==> config.mk <==
export PLATFORM = asap7
export DESIGN_NAME = shifter_op_sequencer
export DESIGN_NICKNAME = d
export VERILOG_FILES = /design/src/rtl/shifter_op_sequencer_pkg.sv /design/src/rtl/shifter_op_sequencer.sv
export SDC_FILE = /design/constraint.sdc
export NUM_CORES = 1
export LEC_CHECK = 0
export BUFFER_PORTS_ARGS = -buffer_cell BUFx2_ASAP7_75t_R
export CORE_ASPECT_RATIO = 2
export CORE_UTILIZATION = 55
export CORNER = TC
export CTS_CLUSTER_DIAMETER = 25
export DETAILED_ROUTE_END_ITERATION = 8
export GPL_TIMING_DRIVEN = 0
export PLACE_DENSITY = 0.87
export SYNTH_ARGS = -nofsm -noshare
export SYNTH_HDL_FRONTEND = slang
export SYNTH_SLANG_ARGS = --single-unit
export TNS_END_PERCENT = 10
==> constraint.sdc <==
# times in ps, capacitances in fF
create_clock -name clk -period 583 [get_ports clk]
set_clock_uncertainty 5 [all_clocks]
set_input_delay 116.6 -clock clk [delete_from_list [all_inputs] [get_ports clk]]
set_output_delay 116.6 -clock clk [all_outputs]
set_load 1 [all_outputs]
==> src/rtl/shifter_op_sequencer_pkg.sv <==
// Shared definitions for the operand2 shifter sequencer: FSM states, shift
// type codes, data-processing instruction field positions and fast-path tests.
package shifter_pkg;

  typedef enum logic [2:0] {
    IDLE,
    RD_RM,
    RD_RS,
    SHIFT,
    CAPT,
    DONE
  } state_t;

  localparam logic [1:0] LSL = 2'b00;
  localparam logic [1:0] LSR = 2'b01;
  localparam logic [1:0] ASR = 2'b10;
  localparam logic [1:0] ROR = 2'b11;

  localparam int unsigned I_BIT     = 25;
  localparam int unsigned RM_LSB    = 0;   // Rm   = [3:0]
  localparam int unsigned RS_LSB    = 8;   // Rs   = [11:8]
  localparam int unsigned AMT_LSB   = 7;   // amt  = [11:7]
  localparam int unsigned TYPE_LSB  = 5;   // type = [6:5]
  localparam int unsigned REGSH_BIT = 4;
  localparam int unsigned ROT_LSB   = 8;   // rot  = [11:8]
  localparam int unsigned IMM_LSB   = 0;   // imm  = [7:0]

  // Immediate with no rotation: operand2 is just the zero-extended byte.
  function automatic logic is_fast_imm(input logic [31:0] instr);
    return instr[I_BIT] && (instr[ROT_LSB +: 4] == 4'd0);
  endfunction

  // Register operand with LSL #0: operand2 is Rm unchanged.
  function automatic logic is_fast_rm(input logic [31:0] instr);
    return !instr[I_BIT] && !instr[REGSH_BIT] &&
           (instr[TYPE_LSB +: 2] == LSL) && (instr[AMT_LSB +: 5] == 5'd0);
  endfunction

endpackage

==> src/rtl/shifter_op_sequencer.sv <==
// Operand2 sequencer: fetches Rm/Rs over one RF read port, drives the barrel
// shifter and hands the result to the ALU. Optional fast path: SHOP_FASTPATH_EN.
module shifter_op_sequencer
  import shifter_pkg::*;
#(
  parameter int RF_AW = 4,
  parameter int DW    = 32
) (
  input  logic             clk,
  input  logic             rst_n,
  input  logic             in_valid,
  output logic             in_ready,
  input  logic [31:0]      in_instr,
  input  logic             cpsr_c,
  output logic [RF_AW-1:0] rf_raddr,
  input  logic [DW-1:0]    rf_rdata,
  output logic             sh_enable,
  output logic [DW-1:0]    sh_in_data,
  output logic [7:0]       sh_in_data_imm,
  output logic             sh_imm_or_reg,
  output logic [2:0]       sh_shift_control,
  output logic [4:0]       sh_shift_amt_imm,
  output logic [DW-1:0]    sh_shift_amt_reg,
  output logic [3:0]       sh_rotation_code,
  output logic             sh_carry_in,
  input  logic [DW-1:0]    sh_out_data,
  input  logic             sh_carry_out,
  output logic             op2_valid,
  input  logic             op2_ready,
  output logic [DW-1:0]    op2_data,
  output logic             op2_carry
);

`ifdef SHOP_FASTPATH_EN
  localparam bit FAST_EN = 1'b1;
`else
  localparam bit FAST_EN = 1'b0;
`endif

  state_t        state;
  logic [31:0]   instr_q;
  logic          c_q;
  logic [DW-1:0] rm_q;
  logic [DW-1:0] rs_q;
  logic          unused_instr_bits;

  assign unused_instr_bits = ^{instr_q[31:26], instr_q[24:12]};

  // Shifter controls come straight from the holding registers, so they are
  // stable from SHIFT through CAPT without extra output flops.
  assign sh_in_data       = rm_q;
  assign sh_in_data_imm   = instr_q[IMM_LSB +: 8];
  assign sh_imm_or_reg    = instr_q[I_BIT];
  assign sh_shift_control = {instr_q[REGSH_BIT], instr_q[TYPE_LSB +: 2]};
  assign sh_shift_amt_imm = instr_q[AMT_LSB +: 5];
  assign sh_shift_amt_reg = rs_q;
  assign sh_rotation_code = instr_q[ROT_LSB +: 4];
  assign sh_carry_in      = c_q;

  always_ff @(posedge clk or negedge rst_n) begin
    if (!rst_n) begin
      state     <= IDLE;
      in_ready  <= 1'b1;
      op2_valid <= 1'b0;
      sh_enable <= 1'b0;
      op2_data  <= '0;
      op2_carry <= 1'b0;
      rf_raddr  <= '0;
      instr_q   <= '0;
      c_q       <= 1'b0;
      rm_q      <= '0;
      rs_q      <= '0;
    end else begin
      case (state)
        IDLE: begin
          if (in_valid && in_ready) begin
            instr_q  <= in_instr;
            c_q      <= cpsr_c;
            in_ready <= 1'b0;
            if (in_instr[I_BIT]) begin
              if (FAST_EN && is_fast_imm(in_instr)) begin
                op2_data  <= DW'(in_instr[IMM_LSB +: 8]);
                op2_carry <= cpsr_c;
                op2_valid <= 1'b1;
                state     <= DONE;
              end else begin
                sh_enable <= 1'b1;
                state     <= SHIFT;
              end
            end else begin
              rf_raddr <= RF_AW'(in_instr[RM_LSB +: 4]);
              state    <= RD_RM;
            end
          end
        end
        RD_RM: begin
          rm_q <= rf_rdata;
          if (instr_q[REGSH_BIT]) begin
            rf_raddr <= RF_AW'(instr_q[RS_LSB +: 4]);
            state    <= RD_RS;
          end else if (FAST_EN && is_fast_rm(instr_q)) begin
            op2_data  <= rf_rdata;
            op2_carry <= c_q;
            op2_valid <= 1'b1;
            state     <= DONE;
          end else begin
            sh_enable <= 1'b1;
            state     <= SHIFT;
          end
        end
        RD_RS: begin
          rs_q      <= rf_rdata;
          sh_enable <= 1'b1;
          state     <= SHIFT;
        end
        SHIFT: begin
          sh_enable <= 1'b0;
          state     <= CAPT;
        end
        CAPT: begin
          op2_data  <= sh_out_data;
          op2_carry <= sh_carry_out;
          op2_valid <= 1'b1;
          state     <= DONE;
        end
        DONE: begin
          if (op2_ready) begin
            op2_valid <= 1'b0;
            in_ready  <= 1'b1;
            state     <= IDLE;
          end
        end
        default: state <= IDLE;
      endcase
    end
  end

endmodule

; ---- Word-level counts from Yosys, hierarchy flattened
; Index checks and enable logic that the tools add are counted.
[totals]
regBits = 134
output_inout_bits = 126
[classes]
n_eq_ne = 11
mux = 18
reduce_logical = 12
[ops]
columns = op, count
row1 = $pmux W3 S6, 1
row2 = $mux W4, 3
row3 = $ne A2 B2 Y1 const B, 6
row4 = $pmux W4 S2, 1
row5 = $reduce_and A4 Y1, 2
row6 = $mux W1, 7
row7 = $eq A3 B2 Y1 const B, 2
row8 = $eq A3 B3 Y1 const B, 2
row9 = $mux W3, 2
row10 = $reduce_and A2 Y1, 3
row11 = $reduce_bool A2 Y1, 3
row12 = $pmux W1 S2, 2
row13 = $pmux W1 S4, 1
row14 = $reduce_bool A4 Y1, 1
row15 = $eq A3 B1 Y1 const B, 1
row16 = $logic_not A3 Y1, 1
row17 = $reduce_and A3 Y1, 1
row18 = $mux W2, 1
row19 = $logic_and A1 B1 Y1, 1

; ---- Longest topological paths before layout
; Gate-level depths: netlist (run 1).
[depth]
ltp_word = 3
depth_mapped = 7

; ---- Worst setup path after synthesis (run 1)
; Ideal clock, no wire load.
[synth_timing]
path_type = input-to-reg
start = input in_valid
end = register instr_q[4]
setup_time_ps = 28.0
arrival_time_ps = 208.2
required_ps = 550.0
slack_ps = 341.9
cell_stages = 5
cell_sequence = AND3x1 BUFx6f BUFx6f NAND2x1 OAI21x1
[synth_via]
elab_chain_cells = 2
[synth_rtl]
columns = item, line
row1 = from (decl), shifter_op_sequencer.sv:11  ; input logic in_valid,
row2 = $logic_and A1 B1 Y1, shifter_op_sequencer.sv:76  ; if (in_valid && in_ready) begin
row3 = $reduce_and A2 Y1 (no line), n/a
row4 = to (signal assigned), shifter_op_sequencer.sv:77  ; instr_q <= in_instr;
row5 = to (decl), shifter_op_sequencer.sv:41  ; logic [31:0] instr_q;
; No other way between the ends.
; A chain may end at the register's enable or synchronous reset.

; ---- Worst setup path after layout (run 1)
[layout_timing]
start = register instr_q[4]
end = output sh_shift_control[2]
[layout_rtl]
columns = item, line
row1 = to (decl), shifter_op_sequencer.sv:21  ; output logic [2:0] sh_shift_control,
; No word-level cell between the ends.

==> results of run 1 <==
cell type report:
cell class | count | area [um^2]
flip-flops and latches | 121 | 45.9
fillers | 683 | 32.0
multi-input cells | 265 | 24.0
repair buffers | 210 | 16.1
inverters | 124 | 5.44
tie cells | 121 | 5.29
clock buffers | 28 | 5.19
well taps | 124 | 3.62
plain buffers | 36 | 3.24
clock inverters | 3 | 0.233
synth_stat cells:
| master | number | area (um^2) |
|---|---|---|
| OR3x1 | 6 | 0.525 |
| DFFASRHQNx1 | 121 | 45.9 |
| OA31x2 | 1 | 0.219 |
| INVx2 | 1 | 0.0583 |
| BUFx2 | 22 | 1.60 |
| TIEHIx1 | 1 | 0.0437 |
| AO21x2 | 5 | 0.510 |
| AND3x2 | 1 | 0.102 |
| NAND2x2 | 1 | 0.146 |
| OA211x2 | 3 | 0.350 |
| AOI22x1 | 1 | 0.146 |
| OA21x2 | 8 | 0.816 |
| BUFx12f | 1 | 0.262 |
| INVx1 | 123 | 5.38 |
| BUFx3 | 9 | 0.787 |
| AO21x1 | 108 | 9.45 |
| OAI21x1 | 7 | 0.816 |
| AOI21x1 | 4 | 0.467 |
| BUFx6f | 4 | 0.583 |
| NAND2x1 | 4 | 0.350 |
| NOR2x1 | 113 | 9.89 |
| AND3x1 | 3 | 0.262 |
kinds of logic (layout without fill, tap and decap cells):
| kind of cell | Yosys count | in the layout | share of synthesized area (%) |
|---|---|---|---|
| other cells | 1 | 121 | 0.0556 |
| simple gates | 128 | 128 | 14.3 |
| buf+inv | 160 | 401 | 11.0 |
| flops | 121 | 121 | 58.3 |
| compound gates | 137 | 137 | 16.2 |
stage by stage:
step | setup slack, ps | util (%)
detailed placement | 311 | 73.4
global placement | 161 | 72.8
CTS | 240 | 77.3
global route | 232 | 77.3
floorplan | 342 | -
finish | 243 | 77.3
layer usage:
metal  GRT usage (%)  vias up
M6                 0        0
M4              3.98      152
M5              5.96        0
M7                 0        -
M3              24.9      407
M2              20.4     3074
M1                 -     2219
critical path, cell delays in order, from the launching register on:
cell and delay (ps):
DFFASRHQNx1 70, INVx1 26, BUFx2 24, BUFx2 18
how the worst max path moves through the flow:
| stage | from | end | slack (ps) | cells after the start |
|---|---|---|---|---|
| after floorplan | in_valid | instr_q[4] | 342 | 5 |
| after global placement | rst_n | in_ready | 161 | 1 |
| after detailed placement | in_valid | rf_raddr[1] | 311 | 5 |
| after CTS | instr_q[4] | sh_shift_control[2] | 240 | 3 |
| after global routing | instr_q[4] | sh_shift_control[2] | 232 | 3 |
| final | instr_q[4] | sh_shift_control[2] | 243 | 3 |
power by group:
part / switching (mW) / internal [mW] / total (mW) / leakage (nW)
registers: 0.0862 / 0.418 / 0.505 / 20.9
logic: 0.299 / 0.323 / 0.622 / 42.8
clock network: 0.0958 / 0.182 / 0.278 / 7.88
total: 0.481 / 0.924 / 1.40 / 71.6
==> metrics.md, run 1 <==
| Metric | Value |
|---|---|
| Num CTS Buffers | 17 |
| Cell Area, Placed | roughly 100 um^2 |
| Final net count | 998 |
| Antenna-violating nets left | 0 |
| Worst-Skew Late Latency | ~80 ps |
| Die W | between 10 and 15 um |
| Largest net degree at the start of global routing | 54 |
| Initial DRT Pass Iterations | 4 |
| Iteration-0 DRC Markers | 136 |
| Die H | roughly 19 um |
| Maximum VDD drop | about 4.7 mV |
| Least-Margin Pin Slew | 103 ps |
| Worst R2R Setup Slack | roughly 320 ps |
| Required time worst endpoint | 461 ps |
| Power consumption | around 1.4 mW |
| RSZ-0062 raised after global routing | false |
| Pins Over Slew Limit | 0 |
| Endpoints failing setup | 0 |
| Most frequent cells in the layout | BUFx2 (232), INVx1 (123), DFFASRHQNx1 (121), TIEHIx1 (121), NOR2x1 (113) |
| Area grow syn2layout | 38.6% |
| GPL Wtd Cong | between 0.5 and 0.6 |
| Core area | between 100 and 150 um^2 |
| Final Cell Area | between 100 and 150 um^2 |
| Depth of the most critical reg-to-reg path | 6 |
| Wire per inst | 1.74 um |
| Max Cap Viol | 0 |
| Final wirelength | ~1.8 mm |
| Seq/Total Area, Yosys | 58.3% |
| Total gr overflow | 0 |
| Post-synthesis register bit count | around 120 |
| Period utilisation layout | 58.4% |
| Crit path kind | reg2out |
| Synthesized area | a little under 80 um^2 |
| Gate Count Post-Synth | ~550 |
| DR DRC count | 0 |
| # IOs | 228 |
| CP startpoint kind | register |
| Worst R2R Start | state[2] |
| Status | finished, final reports clean |
| M4 WL | 176 um |
| Final min period | 340 ps |
| Fin. Hold Viols | 0 |
| Rel. slew slack | around two thirds |
| PostCTS Resize Cnt | 0 |
| Die area | around 200 um^2 |
| Dpl cells | 1001 |
| Drt via density | ~5.7 |
| Detailed Place HPWL | roughly 1.4 mm |
| First-pass GRT wire length | 2.83 mm |
| Rows | 62 |
| Starting density of the core | a little under three fifths |
| Max Root-Sink Buffers | 2 |
| Max Used Layer | M5 |
| CTS Root Cell | BUFx4 |
| CTS tree | built |
| Setup crit end kind | output pin |
| P_leak | 71.6 nW |
| Worst Hold Class | in2async |
| Share of cells above drive strength 1 | between 30% and 40% |
| M2 Wirelength | about 500 um |
| Hold-fix buffer count after cts | 0 |
| Most common cell after layout, fill and taps aside | BUFx2 |
| Min Hold Slack | about 37 ps |
| M3 wire len | 976 um |
| Post-CTS Setup Bufs | 0 |
| Synthesized area per cell | 0.144 um^2 |
| PortBufs | roughly 210 |
| Diode count | 0 |
| Synth warn | 1 |
| Unique cell type count in the Yosys netlist | 22 |
| Htree depth | 4 |
| CP max FO | 3 |
| Setup tns final | 0 ps |
| Worst endpoint data arrival time | between 200 and 250 ps |
| Vias | between 5000 and 6000 |
| Non-filler cells, final | between 1000 and 1500 |
| Clk slew on worst S/H paths | 14 ps |
| PD cells | between 10000 and 15000 mW/mm^2 |
| Tot GR Track Use | 11.3% |
| Num Clock Sinks | ~120 |
| R2r endpoint | sh_in_data[13] |
| Vias in the first global route | between 5000 and 6000 |
| Fmax | just under 3 GHz |
(Power assumes the default switching activity.)
==> run 2: changes to the inputs <==
Settings changed: CORE_UTILIZATION 55 to 46, PLACE_DENSITY 0.87 to 0.78.
Clock period 583 ps to 299 ps, I/O delays scaled along.
==> run 2 against run 1 <==
Sequential power is 95% higher. Routed wire length is 2.0% higher. Critical endpoint unchanged. Register-to-register slack worse by 290 ps. Power is 94% higher. Worst hold slack worse by 27 ps. Highest routed layer unchanged. Non-clock buffer count is 81 higher. Largest power group unchanged. First-iteration DRC count is 8.1% higher. Via count is 5.5% higher. Worst setup slack worse by 230 ps.
==> metrics.md, run 2 (synthesized netlist as in run 1, its figures left out) <==
| Metric | Value |
|---|---|
| Status | finished, final reports clean |
| PostCTS Resize Cnt | 0 |
| Vias in the first global route | between 6000 and 7000 |
| Storage element area | about 46 um^2 |
| Most common cell after layout, fill and taps aside | BUFx2 |
| Maximum VDD drop | about 7.2 mV |
| Rows | 68 |
| PD cells | about 24000 mW/mm^2 |
| Final min period | 284 ps |
| GPL Wtd Cong | approximately 0.54 |
| Min Hold Slack | 10.1 ps |
| Endpoints failing setup | 0 |
| First-pass GRT wire length | about 2.9 mm |
| Share of cells above drive strength 1 | approximately two fifths |
| CTS tree | built |
| Post-CTS Setup Bufs | 0 |
| Largest net degree at the start of global routing | a little over 60 |
| Pins Over Slew Limit | 0 |
| Hold-fix buffer count after cts | 81 |
| Crit path kind | reg2out |
| Worst-Skew Late Latency | 82 ps |
| Num CTS Buffers | 17 |
| Most frequent cells in the layout | BUFx2 (311), INVx1 (123), DFFASRHQNx1 (121), TIEHIx1 (121), NOR2x1 (113) |
| Period utilisation layout | a little over nine tenths |
| Rel. slew slack | a little over two thirds |
| Fmax | around 3.5 GHz |
| Htree depth | 4 |
| Max Root-Sink Buffers | 2 |
| Final wirelength | between 1.5 and 2 mm |
| Area grow syn2layout | 46.4% |
| Required time worst endpoint | 234 ps |
| Die W | 11.2 um |
| Setup tns final | 0 ps |
| PortBufs | roughly 210 |
| Iteration-0 DRC Markers | approximately 150 |
| Cell Area, Placed | between 100 and 150 um^2 |
| Clk slew on worst S/H paths | ~14 ps |
| Final net count | about 1100 |
| # IOs | between 200 and 250 |
| Antenna-violating nets left | 0 |
| Num Clock Sinks | about 120 |
| DR DRC count | 0 |
| Least-Margin Pin Slew | slightly below 100 ps |
| CP startpoint kind | register |
| Max Cap Viol | 0 |
| P_leak | between 70 and 80 nW |
| Multi-input logic area | about 24 um^2 |
| Wire per inst | around 1.6 um |
| Initial DRT Pass Iterations | 4 |
| Vias | just over 6000 |
| CP max FO | 3 |
| Setup ws final | 14.6 ps |
| Slowest stage delay, CP | 69 ps |
| Die H | between 20 and 25 um |
| Starting density of the core | between 40% and 50% |
| Power consumption | 2.72 mW |
| Dpl cells | roughly 1000 |
| Drt via density | about 5.5 |
| Worst Hold Class | in2async |
| Diode count | 0 |
| Setup crit end kind | output pin |
| RSZ-0062 raised after global routing | false |
| Detailed Place HPWL | about 1.3 mm |
| Final Cell Area | around 120 um^2 |
| Slowest cell on crit path | DFFASRHQNx1 |
| Worst endpoint data arrival time | ~220 ps |
| Total gr overflow | 0 |
| Non-filler cells, final | between 1000 and 1500 |
| CTS Root Cell | BUFx4 |
| Fin. Hold Viols | 0 |
| Core area | about 170 um^2 |
| Die area | 230 um^2 |
| Worst setup slack after placement | roughly 33 ps |
| Util after Layout | 68.3% |
| Top cell by count, worst path | BUFx2 |
| Crit-path cells | INVx1 -> BUFx2 -> BUFx2 |
| Layout filler cell count | 874 |
| Tot GR Track Use | 9.90% |
==> run 2: path summary, 6_finish.rpt <==
path	slack [ps]	depth (start not counted)	start	to
worst max-delay path	15	3	instr_q[4]	sh_shift_control[2]
min in group clk	10	3	in_instr[6]	instr_q[6]
worst min-delay path	10	3	rst_n	sh_in_data[14]
worst min register to register	55	1	instr_q[4]	instr_q[4]
max in group asynchronous	185	4	rst_n	in_ready
worst max register to register	30	6	state[2]	sh_in_data[22]
==> run 2: final cells by class <==
| type | instances | area share [%] |
|---|---|---|
| sequential | 121 | 39.8 |
| multi-input combinational | 265 | 20.9 |
| timing repair buffer | 291 | 19.1 |
| inverter | 124 | 4.72 |
| tie | 121 | 4.60 |
| clock buffer | 21 | 3.52 |
| tap | 136 | 3.45 |
| buffer | 36 | 2.81 |
| clock inverter | 11 | 1.08 |
==> run 2: critical path, delay by kind of cell (launching register included) <==
kind / cells / cell delay (ps)
flops: 1 / 69
buf+inv: 3 / 68
==> run 2: metal layers <==
| metal | track usage [%] | vias up | wire [um] |
|---|---|---|---|
| M3 | 19.5 | 483 | 863 |
| M4 | 4.81 | 89 | 275 |
| M6 | 0 | 0 | 0 |
| M1 | - | 2382 | - |
| M5 | 3.50 | 0 | 88 |
| M2 | 21.1 | 3220 | 603 |
| M7 | 0 | - | 0 |
==> run 2: where the power goes <==
group	total, mW	internal [mW]	switching, mW
logic	1.23	0.643	0.585
clock network	0.511	0.298	0.213
registers	0.985	0.815	0.170
==> run 3: changes to the inputs <==
Settings changed: CORE_UTILIZATION 46 to 43, PLACE_DENSITY 0.78 to 0.74.
==> run 3 against run 2 <==
Cell count grew 0.27%. Via count is essentially flat. Utilization shrank 4.0 points.
==> metrics.md, run 3 (synthesized netlist as in run 1, its figures left out) <==
| Metric | Value |
|---|---|
| PortBufs | 208 |
| Max Root-Sink Buffers | 2 |
| Wire per inst | roughly 1.7 um |
| Worst Hold Class | in2async |
| Core area | approximately 180 um^2 |
| Post-CTS Setup Bufs | 0 |
| Drt via density | between 5 and 6 |
| Num Clock Sinks | 121 |
| RSZ-0062 raised after global routing | false |
| Largest net degree at the start of global routing | 57 |
| Initial DRT Pass Iterations | 4 |
| Detailed Place HPWL | between 1 and 1.5 mm |
| Die W | between 10 and 15 um |
| Iteration-0 DRC Markers | 92 |
| Num CTS Buffers | 17 |
| Hold-fix buffer count after cts | between 80 and 90 |
| Most frequent cells in the layout | BUFx2 (312), INVx1 (123), DFFASRHQNx1 (121), TIEHIx1 (121), NOR2x1 (113) |
| Vias | a little over 6000 |
| Die H | about 21 um |
| Starting density of the core | 43.8% |
| Least-Margin Pin Slew | roughly 110 ps |
| CTS Root Cell | BUFx4 |
| Final min period | around 290 ps |
| Fmax | around 3.5 GHz |
| Slowest stage delay, CP | 69 ps |
| Pins Over Slew Limit | 0 |
| Share of cells above drive strength 1 | a little under two fifths |
| R2r endpoint | sh_in_data[29] |
| P_leak | 77.2 nW |
| Setup crit end kind | output pin |
| Htree depth | 4 |
| Antenna-violating nets left | 0 |
| PD cells | 23900 mW/mm^2 |
| CTS tree | built |
| First-pass GRT wire length | ~3 mm |
| Worst-Skew Late Latency | 83 ps |
| Required time worst endpoint | between 200 and 250 ps |
| Crit path kind | reg2out |
| Vias in the first global route | 6217 |
| Dpl cells | between 1000 and 1500 |
| Endpoints failing setup | 0 |
| Final net count | between 1000 and 1500 |
| Final wirelength | between 1.5 and 2 mm |
| Rows | 70 |
| DR DRC count | 0 |
| PostCTS Resize Cnt | 0 |
| Worst R2R Start | state[2] |
| Diode count | 0 |
| CP startpoint kind | register |
| Crit-path cells | INVx1 -> BUFx2 -> BUFx2 |
| Worst endpoint data arrival time | 222 ps |
| # IOs | between 200 and 250 |
| GPL Wtd Cong | about 0.55 |
| Total gr overflow | 0 |
| Maximum VDD drop | 6.78 mV |
| Max Cap Viol | 0 |
| Slowest cell on crit path | DFFASRHQNx1 |
| Min Hold Slack | between 7 and 8 ps |
| Fin. Hold Viols | 0 |
| Status | finished, final reports clean |
| Util after Layout | 64.3% |
| Period utilisation layout | 96.0% |
| Top cell by count, worst path | BUFx2 |
| Clk slew on worst S/H paths | 14 ps |
| Setup tns final | 0 ps |
| Area grow syn2layout | 46.8% |
| Non-filler cells, final | around 1100 |
| Die area | between 200 and 250 um^2 |
| Rel. slew slack | approximately two thirds |
| Worst R2R Setup Slack | roughly 35 ps |
| CP max FO | 3 |
| Tot GR Track Use | about a tenth |
| Depth of the most critical reg-to-reg path | 6 |
| Most common cell after layout, fill and taps aside | BUFx2 |
-- run 3: power breakdown --
group | switching, mW | internal, mW | total [mW]
clock | 0.191 | 0.360 | 0.551
combinational | 0.586 | 0.643 | 1.23
sequential | 0.166 | 0.816 | 0.982
total | 0.944 | 1.82 | 2.76
-- run 3: how the worst max path moves through the flow --
stage / from / end / depth (start not counted)
2_1_floorplan: state[2] / instr_q[4] / 7
3_3_place_gp: rst_n / in_ready / 1
3_5_place_dp: state[2] / sh_in_data[29] / 6
4_1_cts: instr_q[4] / sh_shift_control[2] / 3
5_1_grt: instr_q[4] / sh_shift_control[2] / 3
6_report: instr_q[4] / sh_shift_control[2] / 3
-- run 3: worst max-delay path, delay by kind of cell (launching register included) --
kind	cells	cell delay, ps
buffers and inverters	3	69
DFF	1	69
-- run 3: metrics by stage --
step	setup slack [ps]	total power, mW	area [um^2]
final	12.1	2.76	115
after global placement	-66.3	2.19	103
after floorplan	59.7	1.80	83.9
after detailed placement	37.4	2.21	104
after global routing	2.19	2.87	115
after CTS	10.1	2.78	115
-- run 3: metal layers --
metal  wire (um)  GRT usage (%)  up-vias
M1             -              -     2381
M2           536           16.2     3237
M3          1050           22.2      413
M4           164           3.40      145
M5           125           4.84        0
M6             0              0        0
M7             0              0        -
-- run 3: cell type report --
class	instances	area [um^2]
Fill cell	906	64.2
Sequential cell	121	45.9
Multi-Input combinational cell	265	24.0
Timing Repair Buffer	291	22.0
Inverter	124	5.44
Tie cell	121	5.29
Clock buffer	28	5.26
Tap cell	140	4.08
Buffer	36	3.24
Clock inverter	3	0.233
